## src/rtl/gpio_pkg.sv

```systemverilog
// gpio_pkg: shared definitions for the GPIO peripheral.
//   - gpio_addr_t : register word address type (3 bits, 8 word registers)
//   - ADDR_*      : register map constants
package gpio_pkg;

   localparam int GPIO_AW = 3;

   typedef logic [GPIO_AW-1:0] gpio_addr_t;

   localparam gpio_addr_t ADDR_IN      = 3'd0;
   localparam gpio_addr_t ADDR_OUT     = 3'd1;
   localparam gpio_addr_t ADDR_SET     = 3'd2;
   localparam gpio_addr_t ADDR_CLR     = 3'd3;
   localparam gpio_addr_t ADDR_TGL     = 3'd4;
   localparam gpio_addr_t ADDR_RISE_EN = 3'd5;
   localparam gpio_addr_t ADDR_FALL_EN = 3'd6;
   localparam gpio_addr_t ADDR_STAT    = 3'd7;

endpackage

```

## src/rtl/gpio_sync.sv

```systemverilog
// gpio_sync: two-flop synchroniser for asynchronous input pins plus one
// extra delay stage, so the edge detector can compare s2 against s3.
// Ports:
//   clk  - system clock
//   rst  - asynchronous, active-low reset (clears all stages)
//   d    - raw asynchronous pins
//   s2   - synchronised pins (second stage)
//   s3   - s2 delayed by one clock
module gpio_sync #(
   parameter int DW = 16
) (
   input  logic          clk,
   input  logic          rst,
   input  logic [DW-1:0] d,
   output logic [DW-1:0] s2,
   output logic [DW-1:0] s3
);

   logic [DW-1:0] s1_q, s2_q, s3_q;
   logic [DW-1:0] s1_d, s2_d, s3_d;

   always_comb begin
      s1_d = d;
      s2_d = s1_q;
      s3_d = s2_q;
   end

   always_ff @(posedge clk or negedge rst) begin
      if (!rst) begin
         s1_q <= '0;
         s2_q <= '0;
         s3_q <= '0;
      end else begin
         s1_q <= s1_d;
         s2_q <= s2_d;
         s3_q <= s3_d;
      end
   end

   assign s2 = s2_q;
   assign s3 = s3_q;

endmodule

```

## src/rtl/gpio_port.sv

```systemverilog
// gpio_port: memory-mapped GPIO peripheral.
// Output register with SET/CLR/TGL aliases, synchronised input readback,
// per-bit rising/falling edge capture into a write-1-to-clear status
// register, and a level interrupt while any status bit is pending.
// Ports:
//   clk      - system clock, rising edge
//   rst      - asynchronous, active-low reset
//   addr     - register word address
//   wdata    - write data
//   we       - write strobe (one cycle per write)
//   re       - read strobe (one cycle per read)
//   rdata    - registered read data, held between reads
//   gpio_in  - external pins, asynchronous to clk
//   gpio_out - output pins (the OUT register itself)
//   irq      - high while any STAT bit is set
module gpio_port
   import gpio_pkg::*;
#(
   parameter int            DW      = 16,
   parameter int            AW      = 3,
   parameter logic [DW-1:0] RST_OUT = '0
) (
   input  logic          clk,
   input  logic          rst,
   input  logic [AW-1:0] addr,
   input  logic [DW-1:0] wdata,
   input  logic          we,
   input  logic          re,
   output logic [DW-1:0] rdata,
   input  logic [DW-1:0] gpio_in,
   output logic [DW-1:0] gpio_out,
   output logic          irq
);

   gpio_addr_t    a;
   logic [DW-1:0] s2, s3;
   logic [DW-1:0] rise, fall, clr;

   logic [DW-1:0] out_q, out_d;
   logic [DW-1:0] rise_en_q, rise_en_d;
   logic [DW-1:0] fall_en_q, fall_en_d;
   logic [DW-1:0] stat_q, stat_d;
   logic [DW-1:0] rdata_q, rdata_d;

   assign a = addr;

   gpio_sync #(.DW(DW)) u_sync (
      .clk (clk),
      .rst (rst),
      .d   (gpio_in),
      .s2  (s2),
      .s3  (s3)
   );

   always_comb begin
      out_d     = out_q;
      rise_en_d = rise_en_q;
      fall_en_d = fall_en_q;
      rdata_d   = rdata_q;
      clr       = '0;

      if (we) begin
         case (a)
            ADDR_OUT:     out_d     = wdata;
            ADDR_SET:     out_d     = out_q | wdata;
            ADDR_CLR:     out_d     = out_q & ~wdata;
            ADDR_TGL:     out_d     = out_q ^ wdata;
            ADDR_RISE_EN: rise_en_d = wdata;
            ADDR_FALL_EN: fall_en_d = wdata;
            ADDR_STAT:    clr       = wdata;
            default:      ;
         endcase
      end

      // Edge detect on the synchronised pins; a new capture overrides a
      // simultaneous write-1-to-clear of the same bit so no edge is lost.
      rise   = s2 & ~s3;
      fall   = ~s2 & s3;
      stat_d = (stat_q & ~clr) | (rise & rise_en_q) | (fall & fall_en_q);

      // Reads sample current register values, so a same-cycle write to
      // the addressed register is not yet visible.
      if (re) begin
         case (a)
            ADDR_IN:      rdata_d = s2;
            ADDR_OUT:     rdata_d = out_q;
            ADDR_RISE_EN: rdata_d = rise_en_q;
            ADDR_FALL_EN: rdata_d = fall_en_q;
            ADDR_STAT:    rdata_d = stat_q;
            default:      rdata_d = '0;
         endcase
      end
   end

   always_ff @(posedge clk or negedge rst) begin
      if (!rst) begin
         out_q     <= RST_OUT;
         rise_en_q <= '0;
         fall_en_q <= '0;
         stat_q    <= '0;
         rdata_q   <= '0;
      end else begin
         out_q     <= out_d;
         rise_en_q <= rise_en_d;
         fall_en_q <= fall_en_d;
         stat_q    <= stat_d;
         rdata_q   <= rdata_d;
      end
   end

   assign gpio_out = out_q;
   assign rdata    = rdata_q;
   assign irq      = |stat_q;

endmodule

```

## config.mk

```make
export PLATFORM = asap7
export DESIGN_NAME = gpio_port
export DESIGN_NICKNAME = d
export VERILOG_FILES = /design/src/rtl/gpio_pkg.sv /design/src/rtl/gpio_sync.sv /design/src/rtl/gpio_port.sv
export SDC_FILE = /design/constraint.sdc
export NUM_CORES = 1
export LEC_CHECK = 0
export ABC_AREA = 0
export BUFFER_PORTS_ARGS = -buffer_cell BUFx2_ASAP7_75t_R
export CAP_MARGIN = 15
export CORE_ASPECT_RATIO = 0.6
export CORE_MARGIN = 2
export CORE_UTILIZATION = 30
export CORNER = BC
export CTS_CLUSTER_SIZE = 10
export DETAILED_ROUTE_END_ITERATION = 10
export GPL_ROUTABILITY_DRIVEN = 0
export PLACE_DENSITY_LB_ADDON = 0.05
export SYNTH_ARGS = -nofsm -noshare
export SYNTH_HDL_FRONTEND = slang
export SYNTH_SLANG_ARGS = --single-unit
```

## constraint.sdc

```tcl
# times in ps, capacitances in fF
create_clock -name clk -period 180 [get_ports clk]
set_input_delay 9 -clock clk [delete_from_list [all_inputs] [get_ports clk]]
set_output_delay 9 -clock clk [all_outputs]
set_load 2 [all_outputs]
```

## asap7_excerpts/config.mk

```make
# Excerpt of asap7/config.mk
# A value set with ?= is a default, which the design's own settings replace.
export DONT_USE_CELLS          = *x1p*_ASAP7* *xp*_ASAP7*
export DONT_USE_CELLS          += SDF* ICG*
export MIN_ROUTING_LAYER       ?= M2
export MIN_CLK_ROUTING_LAYER   ?= M4
export MAX_ROUTING_LAYER       ?= M7
```

## asap7_excerpts/tech.lef

```lef
# Excerpt of asap7/lef/asap7_tech_1x_201209.lef
LAYER M1
  TYPE ROUTING ;
  DIRECTION VERTICAL ;
  PITCH 0.036 ;
  WIDTH 0.018 ;
END M1
LAYER M2
  TYPE ROUTING ;
  DIRECTION HORIZONTAL ;
  WIDTH 0.018 ;
  PITCH 0.045 0.036 ;
END M2
LAYER M3
  TYPE ROUTING ;
  DIRECTION VERTICAL ;
  PITCH 0.036 ;
  WIDTH 0.018 ;
END M3
LAYER M4
  TYPE ROUTING ;
  DIRECTION HORIZONTAL ;
  PITCH 0.048 ;
  WIDTH 0.024 ;
END M4
LAYER M5
  TYPE ROUTING ;
  DIRECTION VERTICAL ;
  PITCH 0.048 ;
  WIDTH 0.024 ;
END M5
LAYER M6
  TYPE ROUTING ;
  DIRECTION HORIZONTAL ;
  PITCH 0.064 ;
  WIDTH 0.032 ;
END M6
LAYER M7
  TYPE ROUTING ;
  DIRECTION VERTICAL ;
  PITCH 0.064 ;
  WIDTH 0.032 ;
  TYPE ROUTING ;
  DIRECTION VERTICAL ;
END M7
# Excerpt of asap7/lef/asap7sc7p5t_28_R_1x_220121a.lef
SITE asap7sc7p5t
  CLASS CORE ;
  SIZE 0.054 BY 0.270 ;
END asap7sc7p5t
```

## asap7_excerpts/setRC.tcl

```tcl
# Excerpt of asap7/setRC.tcl
# kohm/um and fF/um, for estimates until the routed wires are extracted.
set_layer_rc -layer M2 -resistance 4.62311E-02 -capacitance 1.84542E-01
set_layer_rc -layer M3 -resistance 3.63251E-02 -capacitance 1.53955E-01
set_layer_rc -layer M4 -resistance 2.03083E-02 -capacitance 1.89434E-01
set_layer_rc -layer M5 -resistance 1.93005E-02 -capacitance 1.71593E-01
set_layer_rc -layer M6 -resistance 1.18619E-02 -capacitance 1.76146E-01
set_layer_rc -layer M7 -resistance 1.25311E-02 -capacitance 1.47030E-01
set_wire_rc -signal -resistance 3.23151E-02 -capacitance 1.73323E-01
set_wire_rc -clock -resistance 5.13971E-02 -capacitance 1.44549E-01
```

## asap7_excerpts/cells.lib

```liberty
/* An excerpt, not the whole library; the values are those that the flow read. It holds, for a
   selection of cell families, the type with the most total area after synthesis. Some cells of the
   worst setup path after layout are included. Some of that path's arcs have their delay table, in
   full. Units and nominal conditions, the same in each file, are given once. Everything else is
   left out. */
/* asap7/lib/NLDM/asap7sc7p5t_AO_RVT_FF_nldm_211120.lib.gz */
library (asap7sc7p5t_AO_RVT_FF_nldm_211120) {
  delay_model : table_lookup;
  capacitive_load_unit (1,ff);
  leakage_power_unit : "1pW";
  time_unit : "1ps";
  voltage_unit : "1V";
  nom_temperature : 0;
  nom_voltage : 0.77;
  operating_conditions (PVT_0P77V_0C) {
    process : 1;
    temperature : 0;
    voltage : 0.77;
  }
  cell (AO21x1_ASAP7_75t_R) {
    area : 0.08748;
    leakage_power () {
      value : 82.0151;
    }
    pin (Y) {
      direction : output;
      function : "(A1 * A2) + (B)";
      max_capacitance : 46.08;
    }
    pin (A1) {
      direction : input;
      capacitance : 0.620008;
    }
    pin (A2) {
      direction : input;
      capacitance : 0.634173;
    }
    pin (B) {
      direction : input;
      capacitance : 0.634463;
    }
  }
}
/* asap7/lib/NLDM/asap7sc7p5t_INVBUF_RVT_FF_nldm_220122.lib.gz */
library (asap7sc7p5t_INVBUF_RVT_FF_nldm_211120) {
  cell (INVx1_ASAP7_75t_R) {
    area : 0.04374;
    leakage_power () {
      value : 32.6162;
    }
    pin (Y) {
      direction : output;
      function : "!A";
      max_capacitance : 46.08;
    }
    pin (A) {
      direction : input;
      capacitance : 0.683716;
    }
  }
}
/* asap7/lib/NLDM/asap7sc7p5t_OA_RVT_FF_nldm_211120.lib.gz */
library (asap7sc7p5t_OA_RVT_FF_nldm_211120) {
  cell (OAI22x1_ASAP7_75t_R) {
    area : 0.1458;
    leakage_power () {
      value : 120.078;
    }
    pin (Y) {
      direction : output;
      function : "(!A1 * !A2) + (!B1 * !B2)";
      max_capacitance : 46.08;
    }
    pin (A1) {
      direction : input;
      capacitance : 1.19764;
    }
    pin (A2) {
      direction : input;
      capacitance : 1.33519;
    }
    pin (B1) {
      direction : input;
      capacitance : 1.10439;
    }
    pin (B2) {
      direction : input;
      capacitance : 1.24926;
    }
  }
}
/* asap7/lib/NLDM/asap7sc7p5t_SIMPLE_RVT_FF_nldm_211120.lib.gz */
library (asap7sc7p5t_SIMPLE_RVT_FF_nldm_250407) {
  lu_table_template (delay_template_7x7) {
    variable_1 : input_net_transition;
    variable_2 : total_output_net_capacitance;
  }
  cell (AND5x2_ASAP7_75t_R) {
    area : 0.2916;
    pin (Y) {
      direction : output;
      function : "(A * B * C * D * E)";
      max_capacitance : 368.64;
      timing () {
        related_pin : "A";
        timing_sense : positive_unate;
        timing_type : combinational;
        cell_rise (delay_template_7x7) {
          index_1 ("5, 10, 20, 40, 80, 160, 320");
          index_2 ("5.76, 11.52, 23.04, 46.08, 92.16, 184.32, 368.64");
          values ( \
            "29.0458, 38.1173, 54.2842, 85.0222, 145.834, 267.294, 510.147", \
            "30.2261, 39.3147, 55.47, 86.2086, 147.019, 268.502, 511.306", \
            "32.7199, 41.7832, 57.9742, 88.7098, 149.524, 271.005, 513.822", \
            "36.6275, 45.8264, 62.0563, 92.8348, 153.659, 275.142, 518.02", \
            "41.5817, 50.7573, 67.3416, 98.3746, 159.261, 280.666, 523.521", \
            "48.779, 57.8008, 74.1066, 105.326, 166.711, 288.158, 531.078", \
            "58.2703, 67.4005, 83.6924, 114.673, 175.896, 298.075, 540.975" \
          );
        }
      }
    }
    pin (A) {
      direction : input;
      capacitance : 1.08663;
    }
    pin (B) {
      direction : input;
      capacitance : 1.0386;
    }
    pin (C) {
      direction : input;
      capacitance : 1.07039;
    }
    pin (D) {
      direction : input;
      capacitance : 1.03709;
    }
    pin (E) {
      direction : input;
      capacitance : 1.02537;
    }
  }
  cell (NAND2x1_ASAP7_75t_R) {
    area : 0.08748;
    cell_leakage_power : 73.0228;
    leakage_power () {
      value : 73.0228;
    }
    pin (Y) {
      direction : output;
      function : "(!A) + (!B)";
      max_capacitance : 46.08;
      timing () {
        related_pin : "A";
        timing_sense : negative_unate;
        timing_type : combinational;
        cell_fall (delay_template_7x7) {
          index_1 ("5, 10, 20, 40, 80, 160, 320");
          index_2 ("0.72, 1.44, 2.88, 5.76, 11.52, 23.04, 46.08");
          values ( \
            "5.66927, 7.16922, 10.1039, 15.9125, 27.5107, 50.6501, 96.9405", \
            "6.52672, 8.19198, 11.166, 17.006, 28.6087, 51.7564, 98.1068", \
            "7.63134, 9.55224, 12.9468, 19.0134, 30.6546, 53.8143, 100.117", \
            "8.94421, 11.3913, 15.4823, 22.4075, 34.6387, 57.8623, 104.193", \
            "9.953, 13.2663, 18.6856, 27.2252, 41.2865, 65.868, 112.31", \
            "9.6086, 14.2916, 21.6946, 33.1222, 50.7565, 79.1378, 128.274", \
            "6.20106, 12.6839, 22.9249, 38.5928, 61.92, 97.5273, 154.559" \
          );
        }
      }
    }
    pin (A) {
      direction : input;
      capacitance : 1.07898;
    }
    pin (B) {
      direction : input;
      capacitance : 1.08055;
    }
  }
}
/* asap7/lib/NLDM/asap7sc7p5t_SEQ_RVT_FF_nldm_220123.lib */
library (asap7sc7p5t_SEQ_RVT_FF_nldm_220123) {
  lu_table_template (delay_template_7x7) {
    variable_1 : input_net_transition;
    variable_2 : total_output_net_capacitance;
  }
  cell (DFFASRHQNx1_ASAP7_75t_R) {
    area : 0.37908;
    leakage_power () {
      value : 190.671;
    }
    pin (QN) {
      direction : output;
      function : "IQN";
      max_capacitance : 46.08;
      timing () {
        related_pin : "CLK";
        timing_sense : non_unate;
        timing_type : rising_edge;
        cell_rise (delay_template_7x7) {
          index_1 ("5, 10, 20, 40, 80, 160, 320");
          index_2 ("0.72, 1.44, 2.88, 5.76, 11.52, 23.04, 46.08");
          values ( \
            "36.9439, 40.4758, 46.3054, 55.9834, 72.4464, 103.23, 163.707", \
            "38.459, 42.001, 47.8334, 57.5094, 74.0094, 104.727, 165.441", \
            "41.1668, 44.7092, 50.5411, 60.2201, 76.7139, 107.432, 168.159", \
            "45.1073, 48.6359, 54.4694, 64.1477, 80.6348, 111.372, 172.001", \
            "50.24, 53.786, 59.6159, 69.2883, 85.7843, 116.456, 177.253", \
            "56.9003, 60.432, 66.263, 75.9417, 92.3965, 123.158, 183.723", \
            "64.9872, 68.507, 74.3301, 83.9773, 100.474, 131.281, 191.669" \
          );
        }
      }
    }
    pin (CLK) {
      direction : input;
      capacitance : 0.503152;
    }
    pin (D) {
      direction : input;
      capacitance : 0.623429;
    }
    pin (RESETN) {
      direction : input;
      capacitance : 0.802909;
    }
    pin (SETN) {
      direction : input;
      capacitance : 1.16446;
    }
    ff (IQN,IQNN) {
      clear : "!SETN";
      clocked_on : "CLK";
      next_state : "!D";
      preset : "!RESETN";
    }
  }
}
```

# The excerpt's cells in the synthesized netlist
[synth_cells_by_type] lib_cell="DFFASRHQNx1" n=128 area_um2=48.522
[synth_cells_by_type] lib_cell="AO21x1" n=55 area_um2=4.811
[synth_cells_by_type] lib_cell="INVx1" n=107 area_um2=4.680
[synth_cells_by_type] lib_cell="NAND2x1" n=40 area_um2=3.499
[synth_cells_by_type] lib_cell="OAI22x1" n=23 area_um2=3.353
[synth_cells_by_type] lib_cell="types not in the excerpt (27)" n=297 area_um2=32.091
[synth_cells_by_type] lib_cell="total" n=650 area_um2=96.957

# Worst setup path after layout, arc by arc
# Extracted parasitics: loads include the wires, and delays are computed at the effective capacitance, not at the whole load.
[layout_path_start] kind="register -> output" launch_clock_arrival_ps=59.9
[layout_path_arcs] lib_cell="DFFASRHQNx1" pins="CLK->QN" edges="rise->rise" input_wire_delay_ps=0.0 input_slew_ps=9.2 output_load_fF=3.43 arc_delay_ps=49.3
[layout_path_arcs] lib_cell="AND4x1" pins="B->Y" edges="rise->rise" input_wire_delay_ps=0.2 input_slew_ps=31.2 output_load_fF=1.70 arc_delay_ps=28.7
[layout_path_arcs] lib_cell="AND5x2" pins="A->Y" edges="rise->rise" input_wire_delay_ps=0.3 input_slew_ps=16.9 output_load_fF=3.64 arc_delay_ps=28.3
[layout_path_arcs] lib_cell="NAND2x1" pins="A->Y" edges="rise->fall" input_wire_delay_ps=1.3 input_slew_ps=19.7 output_load_fF=1.03 arc_delay_ps=8.4
[layout_path_arcs] lib_cell="BUFx3" pins="A->Y" edges="fall->fall" input_wire_delay_ps=0.1 input_slew_ps=9.8 output_load_fF=2.19 arc_delay_ps=14.5
[layout_path_end] arrival_time_ps=191.2 required_time_ps=171.0 slack_ps=-20.2

==> flow_summary.ini <==
[cells_and_area]
flip_flop_and_latch_area_sq_um = 48.5
finish.utilization = 0.414
design.final.nets = 1053
multi_input_gate_area_in_the_final_layout_sq_um = 39.8
final_cell_area_sq_um = 129
n_antenna_cell = 0
layout-drive-gt1-share = 0.363
instances_no_fill = 1126
filler_cell_count = 1584
area_growth_synth_to_finish_pct = 33.3

[setup_path]
worst_ep_arrival_time_ps = 191
critical_path.max_fanout = 3
worst_ep_required_time_ps = 171
crit_chain = AND4x1 -> AND5x2 -> NAND2x1 -> BUFx3
setup.worst_path.class = reg2out
worst_path_max_delay_cell = DFFASRHQNx1_ASAP7_75t_R
cp-start-kind = register
timing.critical_path.to_type = output port
cp_slowest_stage_delay_ps = 49

[logic_synthesis]
synth_area_sq_um = 97.0
async_flop_share = 1.00
synth_seq_area_share = 0.500
yosys_reg_bits = 128
ys.warnings.count = 1
yosys.cell_types.count = 32
synth_top_cell_by_area = DFFASRHQNx1_ASAP7_75t_R
yosys.area.top_type_share = 0.500
syn-instance-count = 650
average_instance_area_after_synthesis_sq_um = 0.149
synth_top_cells_by_area = DFFASRHQNx1_ASAP7_75t_R (50%), AO21x1_ASAP7_75t_R (5.0%), INVx1_ASAP7_75t_R (4.8%), AO32x1_ASAP7_75t_R (3.7%), NAND2x1_ASAP7_75t_R (3.6%)
synth_top_flop_cell = DFFASRHQNx1_ASAP7_75t_R

[timing]
fin_skew_ps = 5.01
postLayoutSetupSlackWorst_ps = -20.2
timing.final.crit_share = 1.11
slew_headroom = 0.661
timing.final.crit_period_ps = 200
grt_setup_unrepaired = yes
worst-slew-pin-transition_ps = 108
clock.fmax_ghz = 5.00
final-max-slew-violation-count = 0
report.final.setup_viol = 1
finalHoldViolations = 0

[floorplanning]
design.die.area_sq_um = 488
dieWidth_um = 27.2
number_of_placement_rows = 50
core_area_sq_um = 312
io_pins = 72
initial_utilization = 0.311
chipHeight_um = 17.9

[power_and_ir_drop]
power-per-cell-area_mw_per_mm2 = 27500
power.static_leakage_nw = 61.2
totalPowerFinal_w = 0.00355
power.ir.vdd_worst_mv = 10.6

[clock_tree]
cts_tree = done
h-tree-depth = 4
worst_skew_pair.late_latency_ps = 61
cts_root_buffer = BUFx8_ASAP7_75t_R
cts_sinks = 128
clock_tree.buffer_depth = 2
clock_pin_slew_on_the_worst_setup_and_hold_paths_ps = 10
tritoncts_buffers = 17

[status]
status = finished, violations left
failed_checks = negative setup slack

[detailed_routing]
wirelength_um = 2750
post-route-drc-count = 0
drt_first_iter_violations = 200
dr.pass1.iters = 4
wire_per_inst_um = 2.45
drt.antenna.violating_nets = 0
routed_via_density = 7.05
detailroute.via_count = 7937

[placement]
dpl-instance-area_sq_um = 110
dp.cells = 936
place.port_buffers = 71
detailed_place_hpwl_um = 1820

[grt]
grt_start_max_net_pins = 41
grt_overflow = 0
grtUsageTotal = 0.0688
via_count_of_the_first_global_routing_pass = 7258
grt_pass1_wl_um = 4130

[flow_run]
maxCapViolations = 0

[hold_path]
hp-class = in2async
[critical path: cells and delay by family, from the launching register on]
family,cells,cell delay (ps)
DFF,1,49
buffers and inverters,1,14
and+or+nand+nor,3,65
[layout by cell type, fill, tap and decap left out, types with 2 or more instances in the layout]
| cell | Yosys | final |
|---|---|---|
| AND2x2_ASAP7_75t_R | 23 | 23 |
| AND3x1_ASAP7_75t_R | 11 | 11 |
| AND4x1_ASAP7_75t_R | 21 | 21 |
| AND4x2_ASAP7_75t_R | 2 | 2 |
| AND5x1_ASAP7_75t_R | 9 | 8 |
| AO21x1_ASAP7_75t_R | 55 | 55 |
| AO221x1_ASAP7_75t_R | 16 | 16 |
| AO32x1_ASAP7_75t_R | 31 | 31 |
| AOI211x1_ASAP7_75t_R | 9 | 9 |
| AOI221x1_ASAP7_75t_R | 7 | 7 |
| AOI22x1_ASAP7_75t_R | 7 | 7 |
| BUFx12_ASAP7_75t_R | 0 | 3 |
| BUFx16f_ASAP7_75t_R | 0 | 16 |
| BUFx2_ASAP7_75t_R | 31 | 226 |
| BUFx3_ASAP7_75t_R | 6 | 27 |
| BUFx6f_ASAP7_75t_R | 7 | 11 |
| BUFx8_ASAP7_75t_R | 0 | 5 |
| DFFASRHQNx1_ASAP7_75t_R | 128 | 128 |
| INVx1_ASAP7_75t_R | 107 | 107 |
| INVx4_ASAP7_75t_R | 0 | 4 |
| NAND2x1_ASAP7_75t_R | 40 | 40 |
| NOR2x1_ASAP7_75t_R | 33 | 33 |
| OA211x2_ASAP7_75t_R | 16 | 16 |
| OA21x2_ASAP7_75t_R | 24 | 24 |
| OA22x2_ASAP7_75t_R | 9 | 9 |
| OAI21x1_ASAP7_75t_R | 2 | 2 |
| OAI22x1_ASAP7_75t_R | 23 | 23 |
| OR3x1_ASAP7_75t_R | 25 | 25 |
| TIEHIx1_ASAP7_75t_R | 1 | 128 |
[layer usage]
layer	track usage	vias up	wire, um
M1	-	2890	-
M2	0.161	4536	1180
M3	0.135	427	1320
M4	0.0204	82	167
M5	0.0190	2	88
M6	0	0	0
M7	0	-	0
[final timing paths]
kind	startpoint	to	slack (ps)	cells past startpoint
worst max-delay path	stat_q[6]	irq	-20	4
worst min-delay path	rst	u_sync.s3[11]	3	5
worst max register to register	gpio_out[3]	gpio_out[3]	37	5
worst min register to register	u_sync.s1_q[5]	u_sync.s2[5]	28	1
max in group asynchronous	rst	rdata[11]	136	5
min in group clk	we	rise_en_q[6]	4	4
[cells in the mapped netlist, drive strengths merged, types with 2 or more instances]
cell type and instances:
BUF 45, NOR2 33, AND2 23, AOI22 7, OAI21 2, OAI22 23, AND4 23, OA21 24
NAND2 41, AO21 55, AOI221 7, AOI211 9, AO221 16, OA211 16, DFFASRHQN 128, AND5 9
OR3 25, AND3 11, OA22 9, INV 108, AO32 31
[registers in the layout (all words and copies together) (netlist names)]
| name | flops |
|---|---|
| stat_q | 16 |
| fall_en_q | 16 |
| u_sync.s2 | 16 |
| rise_en_q | 16 |
| u_sync.s1_q | 16 |
| gpio_out | 16 |
| u_sync.s3 | 16 |
| rdata | 16 |
[report_power, final]
part	total [W]	switching (W)	internal, W
clock network	0.00162	0.000534	0.00108
registers	0.00119	0.000138	0.00105
logic	0.000740	0.000360	0.000380
total	0.00355	0.00103	0.00252
[final cells by class]
class | instances | share of cell area
inverters | 108 | 0.0367
tie cells | 128 | 0.0433
repair buffers | 263 | 0.158
multi-input cells | 368 | 0.308
clock inverters | 6 | 0.00406
flip-flops and latches | 128 | 0.376
clock buffers | 25 | 0.0525
well taps | 100 | 0.0226
[cell families (layout without fill, tap and decap cells)]
kind of cell    count (synthesis)  in the layout  synth area share
compound gates                200            200             0.249
buf+inv                       153            402            0.0908
flops                         128            128             0.500
other cells                     1            128          0.000451
simple gates                  168            168             0.160
[per-stage QoR]
stage	hold WS (ps)	TNS, ps	setup slack, ps
5_1_grt	3.21	-27.7	-27.7
3_3_place_gp	10.1	0	11.0
6_report	2.77	-20.2	-20.2
2_1_floorplan	-7.90	0	48.5
3_5_place_dp	10.2	0	7.24
4_1_cts	2.14	-26.5	-26.5
[what timing repair did]
item / in CTS / in global routing
hold endpoints to repair: 189 / 0
hold buffers: 156 / 0
endpoints found under the setup margin: 1 / 1
pin swaps: 2 / 0
setup buffers: 0 / 3
gates resized for setup: 2 / 0
Note: power is estimated with default switching activity, not from simulation.
